[src/rtl/load_store_unit.sv]
// Byte/half/word load-store unit in front of a word-wide memory.
// Sub-word stores are read-modify-write; loads extract and extend one lane.
module load_store_unit #(
  parameter logic ALLOW_UNSELECTED = 1'b0
) (
  input  logic        clk,
  input  logic        rst_n,
  input  logic        req_valid,
  output logic        req_ready,
  input  logic        req_we,
  input  logic [1:0]  req_size,
  input  logic        req_unsigned,
  input  logic [31:0] req_addr,
  input  logic [31:0] req_wdata,
  output logic        rsp_valid,
  output logic [31:0] rsp_rdata,
  output logic        rsp_fault,
  output logic [1:0]  rsp_cause,
  output logic        mem_rw,
  output logic [31:0] mem_address,
  output logic [31:0] mem_write_data,
  input  logic [31:0] mem_read_data,
  input  logic        mem_selected
);
  typedef enum logic [1:0] {IDLE, READ, WRITE, RESP} state_e;

  state_e      state_q, state_d;
  logic        we_q, we_d, uns_q, uns_d, fault_q, fault_d;
  logic [1:0]  size_q, size_d, cause_q, cause_d;
  logic [31:0] addr_q, addr_d, wdata_q, wdata_d, data_q, data_d;

  logic        misaligned;
  logic [7:0]  lane_b;
  logic [15:0] lane_h;
  logic [31:0] load_ext, store_merged;

  always_comb begin
    unique case (req_size)
      2'b00:   misaligned = 1'b0;
      2'b01:   misaligned = req_addr[0];
      2'b10:   misaligned = |req_addr[1:0];
      default: misaligned = 1'b1;
    endcase
  end

  // Lane extraction and merge both work on the word sampled during READ.
  always_comb begin
    unique case (addr_q[1:0])
      2'b00:   lane_b = mem_read_data[7:0];
      2'b01:   lane_b = mem_read_data[15:8];
      2'b10:   lane_b = mem_read_data[23:16];
      default: lane_b = mem_read_data[31:24];
    endcase
    lane_h = addr_q[1] ? mem_read_data[31:16] : mem_read_data[15:0];
    unique case (size_q)
      2'b00:   load_ext = {{24{~uns_q & lane_b[7]}}, lane_b};
      2'b01:   load_ext = {{16{~uns_q & lane_h[15]}}, lane_h};
      default: load_ext = mem_read_data;
    endcase
    store_merged = mem_read_data;
    unique case (size_q)
      2'b00: begin
        unique case (addr_q[1:0])
          2'b00:   store_merged[7:0]   = wdata_q[7:0];
          2'b01:   store_merged[15:8]  = wdata_q[7:0];
          2'b10:   store_merged[23:16] = wdata_q[7:0];
          default: store_merged[31:24] = wdata_q[7:0];
        endcase
      end
      2'b01: begin
        if (addr_q[1]) store_merged[31:16] = wdata_q[15:0];
        else           store_merged[15:0]  = wdata_q[15:0];
      end
      default: store_merged = wdata_q;
    endcase
  end

  always_comb begin
    state_d = state_q;
    we_d    = we_q;
    size_d  = size_q;
    uns_d   = uns_q;
    addr_d  = addr_q;
    wdata_d = wdata_q;
    data_d  = data_q;
    fault_d = fault_q;
    cause_d = cause_q;
    unique case (state_q)
      IDLE: begin
        if (req_valid) begin
          we_d    = req_we;
          size_d  = req_size;
          uns_d   = req_unsigned;
          addr_d  = req_addr;
          wdata_d = req_wdata;
          data_d  = '0;
          fault_d = misaligned;
          cause_d = misaligned ? 2'b01 : 2'b00;
          state_d = misaligned ? RESP : READ;
        end
      end
      READ: begin
        if (!mem_selected && !ALLOW_UNSELECTED) begin
          fault_d = 1'b1;
          cause_d = 2'b10;
          data_d  = '0;
          state_d = RESP;
        end else if (!we_q) begin
          data_d  = mem_selected ? load_ext : '0;
          state_d = RESP;
        end else if (!mem_selected) begin
          // tolerated unselected store: nothing is written
          data_d  = '0;
          state_d = RESP;
        end else begin
          data_d  = store_merged;
          state_d = WRITE;
        end
      end
      WRITE:   state_d = RESP;
      default: state_d = IDLE;
    endcase
  end

  always_ff @(posedge clk or negedge rst_n) begin
    if (!rst_n) begin
      state_q <= IDLE;
      we_q    <= 1'b0;
      size_q  <= 2'b00;
      uns_q   <= 1'b0;
      addr_q  <= '0;
      wdata_q <= '0;
      data_q  <= '0;
      fault_q <= 1'b0;
      cause_q <= 2'b00;
    end else begin
      state_q <= state_d;
      we_q    <= we_d;
      size_q  <= size_d;
      uns_q   <= uns_d;
      addr_q  <= addr_d;
      wdata_q <= wdata_d;
      data_q  <= data_d;
      fault_q <= fault_d;
      cause_q <= cause_d;
    end
  end

  // Outputs decode straight from state so reset clears them without a clock.
  always_comb begin
    req_ready      = (state_q == IDLE);
    rsp_valid      = (state_q == RESP);
    rsp_fault      = 1'b0;
    rsp_cause      = 2'b00;
    rsp_rdata      = '0;
    mem_rw         = (state_q == WRITE);
    mem_address    = '0;
    mem_write_data = '0;
    if (state_q == RESP) begin
      rsp_fault = fault_q;
      rsp_cause = cause_q;
      rsp_rdata = (we_q || fault_q) ? 32'h0 : data_q;
    end
    if (state_q == READ || state_q == WRITE) mem_address = {addr_q[31:2], 2'b00};
    if (state_q == WRITE) mem_write_data = data_q;
  end
endmodule

[config.mk]
export PLATFORM = asap7
export DESIGN_NAME = load_store_unit
export DESIGN_NICKNAME = d
export VERILOG_FILES = /design/src/rtl/load_store_unit.sv
export SDC_FILE = /design/constraint.sdc
export NUM_CORES = 1
export LEC_CHECK = 0
export BUFFER_PORTS_ARGS = -buffer_cell BUFx2_ASAP7_75t_R
export CELL_PAD_IN_SITES_DETAIL_PLACEMENT = 1
export CELL_PAD_IN_SITES_GLOBAL_PLACEMENT = 1
export CORE_ASPECT_RATIO = 1.1
export CORE_MARGIN = 3
export CORE_UTILIZATION = 46
export CORNER = BC
export DETAILED_ROUTE_END_ITERATION = 7
export PLACE_DENSITY_LB_ADDON = 0.2
export SKIP_LAST_GASP = 1
export SYNTH_ARGS = -nofsm -noshare
export SYNTH_HDL_FRONTEND = slang
export SYNTH_SLANG_ARGS = --single-unit
[constraint.sdc]
# times in ps, capacitances in fF
create_clock -name clk -period 450 [get_ports clk]
set_input_delay 135 -clock clk [delete_from_list [all_inputs] [get_ports clk]]
set_output_delay 135 -clock clk [all_outputs]
set_load 3 [all_outputs]
==> flow_summary.rst, run 1 <==
.. list-table::
   :header-rows: 1

   * - Metric
     - Value
   * - Most used flip-flop cell after synthesis
     - DFFASRHQNx1
   * - Worst endpoint data arrival time
     - 301 ps
   * - Post-DR wirelength/cell
     - roughly 2.8 microns
   * - Sequential element share of the synthesized area
     - 37.71%
   * - Fillers
     - 1,750
   * - Synthesized area per cell
     - ~0.13 sq um
   * - Post-synthesis cell count
     - 840
   * - Count of buffers added by post-CTS timing repair for setup
     - 0
   * - Antenna violation net count after detailed routing
     - 0
   * - Clock slew seen by the registers of the worst setup and hold paths
     - around 28 ps
   * - Number of nets at the end of the flow
     - between 1k and 1.5k
   * - Shortest period the worst path allows
     - 435.9 ps
   * - Combinational share of power
     - 62.6%
   * - Reg power frac
     - 28.8%
   * - Worst hold path stage count
     - 1
   * - Worst-skew pair later-pin latency
     - 52 ps
   * - Synth area leader
     - DFFASRHQNx1
   * - Top cells by area, synth
     - DFFASRHQNx1 (38%), NOR2x1 (13%), AO21x1 (9.7%)
   * - Minimum hold slack
     - approximately 41 ps
   * - Starting density of the core
     - 47.57%
   * - Power density normalized to cell area
     - 19,870 nW/um^2
   * - Remaining Overflow, GRT
     - 0
   * - # DRC
     - 0
   * - Port buffer count
     - 203
   * - Largest driver fanout on the critical path
     - 32
   * - Required time at the endpoint of the critical path
     - 315 ps
   * - Part of the total power dissipated in the clock network
     - 8.5%
   * - Max-slew violations
     - 0
   * - Worst slew pin tran
     - 259.2 ps
   * - Quantity of hold-fixing buffers added after cts
     - 0
   * - Detailed Place HPWL
     - 2660 microns
   * - Switching share of power
     - between 40% and 50%
   * - Maximum clock path buffer count
     - 2
   * - Setup violations, final
     - 0
   * - Worst clock skew on the final layout
     - 4.860 ps
   * - Number of CTS-inserted buffers
     - 9
   * - Max Clk Rate
     - between 2000 and 2500 MHz
   * - Rel. slew slack
     - 19.00%
   * - Max-cap check violation count
     - 0
   * - Synthesized cell area
     - 105.6 sq um
   * - GR Util All Layers
     - 8.743%
   * - Main combinational cell family by area after synthesis
     - simple AND/OR/NAND/NOR gates
   * - Die Wd
     - 20.44 microns
   * - Detailed-route vias per instance
     - 7.164
   * - Fraction of synthesized cell area in xor and xnor cells
     - 0.1519%
   * - Sequence of cells on the critical path
     - BUFx3 -> INVx1 -> BUFx3 -> OR3x1 -> BUFx3 -> NOR2x1 -> BUFx2
   * - Number of gates resized after CTS
     - 0
   * - Synthesized-area fraction occupied by ao, oa, aoi and oai cells
     - 26.02%
   * - IR drop worst, VDD
     - 7140 uV
   * - Endpoints failing hold
     - 0
   * - Cell type of the slowest stage on the worst timing path
     - DFFASRHQNx1
   * - Via count of the first global-routing pass
     - 8,160
   * - Initial DRC Count
     - 291
   * - TritonCTS sink count
     - ~110
   * - Routed wire length
     - 3354 microns
   * - Weighted congestion at the end of routability-driven global placement
     - 0.5765
   * - Area share of and/or/nand/nor cells after synthesis
     - 27.39%
   * - Cell type with the highest occurrence count on the critical path
     - BUFx3
   * - Cell Rows
     - between 50 and 60
   * - Cell at the root of the clock tree
     - BUFx4
   * - Warning count from the yosys run
     - 1
   * - Post-route setup TNS
     - 0 ps
   * - Router iterations before antenna repair
     - 4
   * - DIE AREA
     - 447.4 sq um
   * - Most common library cell in the layout ignoring fill and taps
     - BUFx2
   * - Worst setup SP type
     - register
   * - Relative area change from synthesis to final layout
     - 19.90%
   * - Vertical die dimension
     - roughly 22 microns
   * - Leakage component of the power
     - 60.98 nW
   * - RSZ-0062 raised after global routing
     - no
   * - Type of the setup path with the least slack
     - register to output port
   * - Fraction of layout instances using a drive strength above 1
     - 30.83%
   * - Type of the most critical hold path
     - register to register
   * - Global-route wire length before repair
     - approximately 4900 microns
   * - Std-Cell Core Area
     - 221.9 sq um
   * - Internal reg-to-reg setup slack
     - 163 ps
   * - CP peak stage delay
     - 43 ps
   * - Total of flip-flops plus latches after synthesis
     - 105
   * - Crit end category
     - output port
   * - Post-synthesis adder-cell area fraction
     - 0%
   * - Status
     - completed
   * - CTS tree
     - built
   * - Pint
     - roughly 1.3 mW
   * - Length in cells of the worst reg-to-reg path
     - 5
   * - Post-synth top area share
     - between 30% and 40%
   * - Period utilisation layout
     - a little over nine tenths
   * - Most used cells in the layout excluding fill and tap cells
     - BUFx2 (203), NOR2x1 (156), AO21x1 (117)
   * - Number of distinct library cells after synthesis
     - 31
   * - Proportion of synthesized flip-flops having asynchronous set or reset
     - 100.0%
   * - I/O pin count
     - 206
   * - Switching power
     - 1.210 mW
   * - Via count
     - 8,718
   * - H-tree levels
     - 3
   * - Total inserted antenna cells
     - 0
   * - Pin count of the biggest net entering global routing
     - 106
## cells in the mapped netlist, types with 2 or more instances
cell type    instances
NOR2x1             156
AO21x1             117
DFFASRHQNx1        105
INVx1               77
BUFx2               65
AND3x1              51
AND2x2              39
NAND2x1             38
OA21x2              35
AO32x1              31
OR3x1               30
OA211x2             19
OAI21x1             17
AO221x1              9
OAI22x1              8
OR4x1                8
AOI221x1             7
OA222x2              7
BUFx3                6
BUFx6f               3
OR2x2                2
## metal layers
| layer | vias to the layer above | track usage (%) | routed length, microns |
|---|---|---|---|
| M1 | 3275 | - | - |
| M2 | 4734 | 17.85 | 1125 |
| M3 | 593 | 15.67 | 1433 |
| M4 | 112 | 5.965 | 570 |
| M5 | 4 | 3.849 | 224 |
| M6 | 0 | 0 | 0 |
| M7 | - | 0 | 0 |
## kinds of logic (layout without fill, tap and decap cells)
group                     Yosys count  after routing
AOI/OAI and AO/OA                 254            254
xor gates and xnor gates            1              1
buffers and inverters             152            310
DFF                               105            105
other                               2            107
and+or+nand+nor                   326            326
## final timing paths
path	startpoint	end
setup / recovery	we_q	rsp_rdata[18]
hold / removal	cause_q[1]	cause_q[1]
setup reg to reg	size_q[0]	data_q[20]
hold reg to reg	cause_q[1]	cause_q[1]
max in group asynchronous	rst_n	data_q[15]
min in group asynchronous	rst_n	addr_q[27]
## state kept, by name, indices dropped and copies added, names as in the netlist
name,count
we_q,1
data_q,32
fault_q,1
state_q,2
wdata_q,32
cause_q,2
uns_q,1
addr_q,32
size_q,2
## power groups by stage
stage	sequential (mW)	clock, mW	combinational, mW
2_1_floorplan	0.698	0	1.35
3_3_place_gp	0.734	0	1.56
3_5_place_dp	0.735	0	1.57
4_1_cts	0.726	0.215	1.58
5_1_grt	0.737	0.224	1.65
6_report	0.725	0.214	1.58
## metrics by stage
step                      instances  total power, mW  cell area, sq um  utilization [%]  setup WS (ps)
after floorplan                 945            2.046             110.2                -          139.3
after global placement         1201            2.291             124.0            55.88          91.34
after detailed placement       1201            2.307             124.0            55.88          84.75
after CTS                      1217            2.516             126.6            57.04          24.23
after global routing           1217            2.609             126.6            57.04          9.431
final                          1217            2.515             126.6            57.04          14.12
## worst max-delay path: cells and delay by family, from the launching register on
kind / cells / cell delay [ps]
buffers and inverters: 5 / 117
AND/OR/NAND/NOR: 2 / 46
flip-flops: 1 / 43
## final cells by class
cell class / count / area, sq um / area share [%]
clock buffer: 9 / 0.9185 / 0.7257
tap: 114 / 3.324 / 2.626
multi-input combinational: 581 / 56.66 / 44.76
timing repair buffer: 216 / 16.11 / 12.73
inverter: 78 / 3.426 / 2.707
sequential: 105 / 39.80 / 31.45
tie: 107 / 4.680 / 3.698
clock inverter: 7 / 1.648 / 1.302
Note: power is estimated with default switching activity, not from simulation.
==> run 2, diff against run 1 <==
CTS_BUF_LIST = BUFx16f_ASAP7_75t_R   (was not set)
==> run 2 against run 1 <==
  * Hold slack better by 0.39 ps
  * Non-clock buffer count stayed put
  * Cell count stayed put
  * Largest cell class unchanged
==> flow_summary.rst, run 2 (synthesis gave the netlist of run 1 again) <==
.. list-table::
   :header-rows: 1

   * - Metric
     - Value
   * - Relative area change from synthesis to final layout
     - 21.77% (was 19.90%)
   * - Most common library cell in the layout ignoring fill and taps
     - BUFx2 (unchanged)
   * - Number of CTS-inserted buffers
     - 9 (unchanged)
   * - Maximum clock path buffer count
     - 2 (unchanged)
   * - Routed wire length
     - 3366 microns (was 3354 microns)
   * - Least setup slack across all paths after layout
     - 27.26 ps (was 14.12 ps)
   * - DIE AREA
     - 447.4 sq um (unchanged)
   * - Weighted congestion at the end of routability-driven global placement
     - 0.5765 (unchanged)
   * - Status
     - completed (unchanged)
   * - Setup WS pre-CTS
     - 84.75 ps (unchanged)
   * - Worst slew pin tran
     - 261.2 ps (was 259.2 ps)
   * - Rel. slew slack
     - 18.38% (was 19.00%)
   * - Post-DR wirelength/cell
     - 2.766 microns (was 2.756 microns)
   * - Area taken by flip-flops and latches
     - 39.80 sq um (unchanged)
   * - Max-cap check violation count
     - 0 (unchanged)
   * - I/O pin count
     - 206 (unchanged)
   * - Initial DRC Count
     - 234 (was 291)
   * - Die Wd
     - 20.44 microns (unchanged)
   * - Setup violations, final
     - 0 (unchanged)
   * - Fraction of layout instances using a drive strength above 1
     - 30.83% (unchanged)
   * - Wire length on M3
     - 1443 microns (was 1433 microns)
   * - Detailed Place HPWL
     - 2660 microns (unchanged)
   * - # DRC
     - 0 (unchanged)
   * - Detailed-route vias per instance
     - 7.183 (was 7.164)
   * - Post-route setup TNS
     - 0 ps (unchanged)
   * - R2R Path End
     - data_q[22] (was data_q[20])
   * - Max Clk Rate
     - 2366 MHz (was 2294 MHz)
   * - Count of buffers added by post-CTS timing repair for setup
     - 0 (unchanged)
   * - Required time at the endpoint of the critical path
     - 315 ps (about the same)
   * - Design area
     - 128.5 sq um (was 126.6 sq um)
   * - Cell at the root of the clock tree
     - BUFx16f (was BUFx4)
   * - Worst Setup SP
     - we_q (unchanged)
   * - Total power
     - 2.670 mW (was 2.515 mW)
   * - Std-Cell Core Area
     - 221.9 sq um (unchanged)
   * - Type of the most critical hold path
     - register to register (unchanged)
   * - Endpoints failing hold
     - 0 (unchanged)
   * - Clock slew seen by the registers of the worst setup and hold paths
     - 14 ps (was 28 ps)
   * - Global-route wire length before repair
     - 4907 microns (was 4900 microns)
   * - Number of gates resized after CTS
     - 0 (unchanged)
   * - Pin count of the biggest net entering global routing
     - 106 (unchanged)
   * - Area taken by multi-input logic gates
     - 56.66 sq um (unchanged)
   * - Period utilisation layout
     - 93.94% (was 96.86%)
   * - Largest driver fanout on the critical path
     - 32 (unchanged)
   * - Remaining Overflow, GRT
     - 0 (unchanged)
   * - Critical register-to-register path startpoint
     - size_q[0] (unchanged)
   * - Total inserted antenna cells
     - 0 (unchanged)
   * - RSZ-0062 raised after global routing
     - no (unchanged)
   * - Wl on M2
     - 1152 microns (was 1125 microns)
   * - H-tree levels
     - 3 (unchanged)
   * - Router iterations before antenna repair
     - 4 (unchanged)
   * - M4 routed wirelength
     - 542 microns (was 570 microns)
   * - Crit end category
     - output port (unchanged)
   * - Type of the setup path with the least slack
     - register to output port (unchanged)
   * - Number of nets at the end of the flow
     - 1,202 (unchanged)
   * - Worst-skew pair later-pin latency
     - 40 ps (was 52 ps)
   * - Antenna violation net count after detailed routing
     - 0 (unchanged)
   * - Largest registers
     - addr_q x32, data_q x32, wdata_q x32 (unchanged)
   * - Launch instance of the worst min-delay path
     - cause_q[1] (unchanged)
   * - Cell Rows
     - 57 (unchanged)
   * - Fillers
     - 1,735 (was 1,750)
   * - Power density normalized to cell area
     - 20,770 nW/um^2 (was 19,870 nW/um^2)
   * - Starting density of the core
     - 47.57% (unchanged)
   * - Worst hold path stage count
     - 1 (unchanged)
   * - Minimum hold slack
     - 41.61 ps (was 41.22 ps)
   * - Length in cells of the worst reg-to-reg path
     - 5 (unchanged)
   * - Quantity of hold-fixing buffers added after cts
     - 0 (unchanged)
   * - GR Util All Layers
     - 8.742% (was 8.743%)
   * - Vertical die dimension
     - 21.89 microns (unchanged)
   * - Most used cells in the layout excluding fill and tap cells
     - BUFx2 (203), NOR2x1 (156), AO21x1 (117) (unchanged)
   * - Dpl cell area
     - 124.0 sq um (unchanged)
   * - Port buffer count
     - 203 (unchanged)
   * - Max-slew violations
     - 0 (unchanged)
   * - Worst setup SP type
     - register (unchanged)
   * - Worst endpoint data arrival time
     - 288 ps (was 301 ps)
   * - Internal reg-to-reg setup slack
     - 162 ps (was 163 ps)
   * - IR drop worst, VDD
     - 7145 uV (was 7140 uV)
   * - Via count of the first global-routing pass
     - 8,232 (was 8,160)
   * - Endpoint, Worst Hold
     - cause_q[1] (unchanged)
   * - TritonCTS sink count
     - 105 (unchanged)
   * - CTS tree
     - built (unchanged)
   * - Shortest period the worst path allows
     - 422.7 ps (was 435.9 ps)
   * - Leakage component of the power
     - 63.23 nW (was 60.98 nW)
   * - Worst clock skew on the final layout
     - 4.225 ps (was 4.860 ps)
   * - Via count
     - 8,742 (was 8,718)
## run 2: worst max-delay path by stage
stage	endpoint
floorplan	rsp_rdata[10]
global placement	rsp_rdata[16]
detailed placement	rsp_rdata[18]
CTS	rsp_rdata[18]
global route	rsp_rdata[18]
finish	rsp_rdata[18]
## run 2: cell type report
cell class	instances	area share (%)
clock buffers	9	2.246
clock inverters	7	1.282
inverters	78	2.666
multi-input cells	581	44.08
flip-flops and latches	105	30.97
well taps	114	2.586
tie cells	107	3.641
repair buffers	216	12.53
## run 2: worst max-delay path, stage by stage, from the launching register on
cell and delay, ps:
DFFASRHQNx1 40, BUFx3 26, INVx1 10, BUFx3 28, OR3x1 30, BUFx3 28, NOR2x1 18, BUFx2 21
## run 2: through the flow
step	util, %	std cells
2_1_floorplan	-	945
3_3_place_gp	55.88	1201
3_5_place_dp	55.88	1201
4_1_cts	57.93	1217
5_1_grt	57.93	1217
6_report	57.93	1217
## run 2: per-layer routing
metal | track usage, % | vias to the layer above | share of wire (%)
M7 | 0 | - | 0
M5 | 3.770 | 4 | 6.7
M2 | 17.77 | 4782 | 34
M1 | - | 3275 | -
M3 | 15.98 | 574 | 43
M6 | 0 | 0 | 0
M4 | 5.703 | 107 | 16
## run 2: power by group
group | switching (mW) | internal (mW)
Combinational | 0.886 | 0.688
Clock | 0.168 | 0.198
Sequential | 0.177 | 0.552
==> run 3, diff against run 2 <==
CORE_UTILIZATION = 45   (was 46)
TNS_END_PERCENT = 1   (was not set)
==> run 3 against run 2 <==
  * Non-clock buffer count increased by 3
  * Setup slack better by 28 ps
  * Critical endpoint is now rsp_rdata[16]
  * Maximum frequency is 7.0% higher
  * Global-route usage about the same
  * Largest power group unchanged
  * Total power rose by 0.23%
  * Sequential power is 0.8% higher
==> flow_summary.rst, run 3 (synthesis gave the netlist of run 1 again) <==
.. list-table::
   :header-rows: 1

   * - Metric
     - Value
   * - Status
     - completed (unchanged)
   * - Wl on M2
     - 1160 microns (was 1152 microns)
   * - Switching power
     - 1.232 mW (was 1.231 mW)
   * - Sequence of cells on the critical path
     - OR2x2 -> OR3x1 -> BUFx6f -> NOR2x1 -> BUFx2 (was BUFx3 -> INVx1 -> BUFx3 -> OR3x1 -> BUFx3 -> NOR2x1 -> BUFx2)
   * - Leakage component of the power
     - 63.59 nW (was 63.23 nW)
   * - Switching share of power
     - 46.03% (was 46.10%)
   * - Max Clk Rate
     - 2531 MHz (was 2366 MHz)
   * - # DRC
     - 0 (unchanged)
   * - Starting density of the core
     - 46.40% (was 47.57%)
   * - CTS tree
     - built (unchanged)
   * - Std-Cell Core Area
     - 227.5 sq um (was 221.9 sq um)
   * - Worst endpoint data arrival time
     - 260 ps (was 288 ps)
   * - Largest driver fanout on the critical path
     - 25 (was 32)
   * - Reg power frac
     - 27.5% (was 27.3%)
   * - Die Wd
     - 20.60 microns (was 20.44 microns)
   * - Worst clock skew on the final layout
     - 3.819 ps (was 4.225 ps)
   * - Number of gates resized after CTS
     - 0 (unchanged)
   * - M4 routed wirelength
     - 515 microns (was 542 microns)
   * - Number of nets at the end of the flow
     - 1,205 (was 1,202)
   * - Via count of the first global-routing pass
     - 8,252 (was 8,232)
   * - Router iterations before antenna repair
     - 4 (unchanged)
   * - Area taken by flip-flops and latches
     - 39.80 sq um (unchanged)
   * - I/O pin count
     - 206 (unchanged)
   * - Total inserted antenna cells
     - 0 (unchanged)
   * - Global-route wire length before repair
     - 4944 microns (was 4907 microns)
   * - Period utilisation layout
     - 87.81% (was 93.94%)
   * - Fraction of layout instances using a drive strength above 1
     - 31.01% (was 30.83%)
   * - Dpl cell area
     - 124.4 sq um (was 124.0 sq um)
   * - Vertical die dimension
     - 22.06 microns (was 21.89 microns)
   * - Detailed Place HPWL
     - 2697 microns (was 2660 microns)
   * - Count of non-filler cells in the finished layout
     - 1,222 (was 1,217)
   * - Power density normalized to cell area
     - 20,720 nW/um^2 (was 20,770 nW/um^2)
   * - Cell Rows
     - 58 (was 57)
   * - Endpoints failing hold
     - 0 (unchanged)
   * - IR drop worst, VDD
     - 7675 uV (was 7145 uV)
   * - TritonCTS sink count
     - 105 (unchanged)
   * - Part of the total power dissipated in the clock network
     - 13.8% (was 13.7%)
   * - Cell at the root of the clock tree
     - BUFx16f (unchanged)
   * - Clock slew seen by the registers of the worst setup and hold paths
     - 12 ps (was 14 ps)
   * - Post-route setup TNS
     - 0 ps (unchanged)
   * - Most used cells in the layout excluding fill and tap cells
     - BUFx2 (203), NOR2x1 (156), AO21x1 (117) (unchanged)
   * - Worst slew pin tran
     - 175.5 ps (was 261.2 ps)
   * - GR Util All Layers
     - 8.699% (was 8.742%)
   * - Largest delay share family, worst path
     - simple AND/OR/NAND/NOR gates (was buffers and inverters)
   * - Initial DRC Count
     - 269 (was 234)
   * - Detailed-route vias per instance
     - 7.169 (was 7.183)
   * - Setup violations, final
     - 0 (unchanged)
   * - Relative area change from synthesis to final layout
     - 22.35% (was 21.77%)
   * - Number of instances in the placed design
     - 1,206 (was 1,201)
   * - Fillers
     - 1,754 (was 1,735)
   * - Via count
     - 8,761 (was 8,742)
   * - Cell type of the slowest stage on the worst timing path
     - DFFASRHQNx1 (unchanged)
   * - Worst-skew pair later-pin latency
     - 40 ps (about the same)
   * - Quantity of hold-fixing buffers added after cts
     - 0 (unchanged)
   * - Crit end category
     - output port (unchanged)
   * - Remaining Overflow, GRT
     - 0 (unchanged)
   * - Weighted congestion at the end of routability-driven global placement
     - 0.5632 (was 0.5765)
   * - Max-slew violations
     - 0 (unchanged)
   * - Antenna violation net count after detailed routing
     - 0 (unchanged)
   * - Most common library cell in the layout ignoring fill and taps
     - BUFx2 (unchanged)
   * - Type of the setup path with the least slack
     - register to output port (unchanged)
   * - Worst setup SP type
     - register (unchanged)
   * - Post-DR wirelength/cell
     - 2.766 microns (about the same)
   * - Design area
     - 129.2 sq um (was 128.5 sq um)
   * - Pin count of the biggest net entering global routing
     - 68 (was 106)
   * - Maximum clock path buffer count
     - 2 (unchanged)
   * - Area taken by multi-input logic gates
     - 56.66 sq um (unchanged)
   * - Max-cap check violation count
     - 0 (unchanged)
   * - Required time at the endpoint of the critical path
     - 315 ps (about the same)
   * - Type of the most critical hold path
     - register to register (unchanged)
   * - Crit path buf inv count
     - 2 (was 5)
   * - Count of buffers added by post-CTS timing repair for setup
     - 0 (unchanged)
   * - Wire length on M3
     - 1437 microns (was 1443 microns)
   * - Routed wire length
     - 3380 microns (was 3366 microns)
   * - Rel. slew slack
     - 45.15% (was 18.38%)
   * - H-tree levels
     - 3 (unchanged)
   * - Largest registers
     - addr_q x32, data_q x32, wdata_q x32 (unchanged)
   * - CP peak stage delay
     - 64 ps (was 40 ps)
   * - Combinational share of power
     - 58.8% (was 59.0%)
   * - Pint
     - 1.444 mW (was 1.439 mW)
   * - Port buffer count
     - 203 (unchanged)
   * - Number of CTS-inserted buffers
     - 9 (unchanged)
   * - Shortest period the worst path allows
     - 395.2 ps (was 422.7 ps)
   * - DIE AREA
     - 454.6 sq um (was 447.4 sq um)
   * - RSZ-0062 raised after global routing
     - no (unchanged)
==> run 3: cell types whose count changed in the layout (fill, tap and decap cells not counted), sizes merged <==
cell	delta
CKINVDC	+1
INV	-1
BUF	+3
==> run 3: per-stage QoR <==
stage               worst slack [ps]  util (%)  hold WS (ps)  power, mW
CTS                            55.15     56.77         41.71      2.680
global route                   44.94     56.77         43.00      2.772
detailed placement             99.93     54.68         41.50      2.308
floorplan                      139.3         -         39.72      2.046
finish                         54.85     56.77         41.53      2.676
global placement               104.7     54.68         41.29      2.295
==> run 3: final timing paths <==
check	depth (start not counted)	slack, ps	start	end
setup / recovery	5	55	state_q[1]	rsp_rdata[16]
hold / removal	1	42	cause_q[1]	cause_q[1]
setup reg to reg	5	156	addr_q[0]	data_q[0]
hold reg to reg	1	42	cause_q[1]	cause_q[1]
max in group asynchronous	2	232	rst_n	wdata_q[26]
min in group asynchronous	1	117	rst_n	data_q[3]
==> run 3: metal layers <==
layer  part of all wire (%)  vias up  GRT usage [%]
M1                        -     3281              -
M2                       34     4786          17.58
M3                       43      563          15.49
M4                       15      127          5.507
M5                      7.9        4          4.580
M6                        0        0              0
M7                        0        -              0
==> run 3: power by group through the flow <==
stage	sequential, mW	clock [mW]	combinational, mW
floorplan	0.698	0	1.35
global placement	0.740	0	1.56
detailed placement	0.741	0	1.57
CTS	0.736	0.371	1.57
global route	0.746	0.381	1.64
finish	0.735	0.368	1.57
==> run 3: final cells by class <==
cell class	instances	share of cell area [%]
Tie cell	107	3.624
Clock inverter	7	1.456
Tap cell	116	2.619
Clock buffer	9	2.235
Multi-Input combinational cell	581	43.87
Timing Repair Buffer	219	12.72
Inverter	78	2.653
Sequential cell	105	30.82
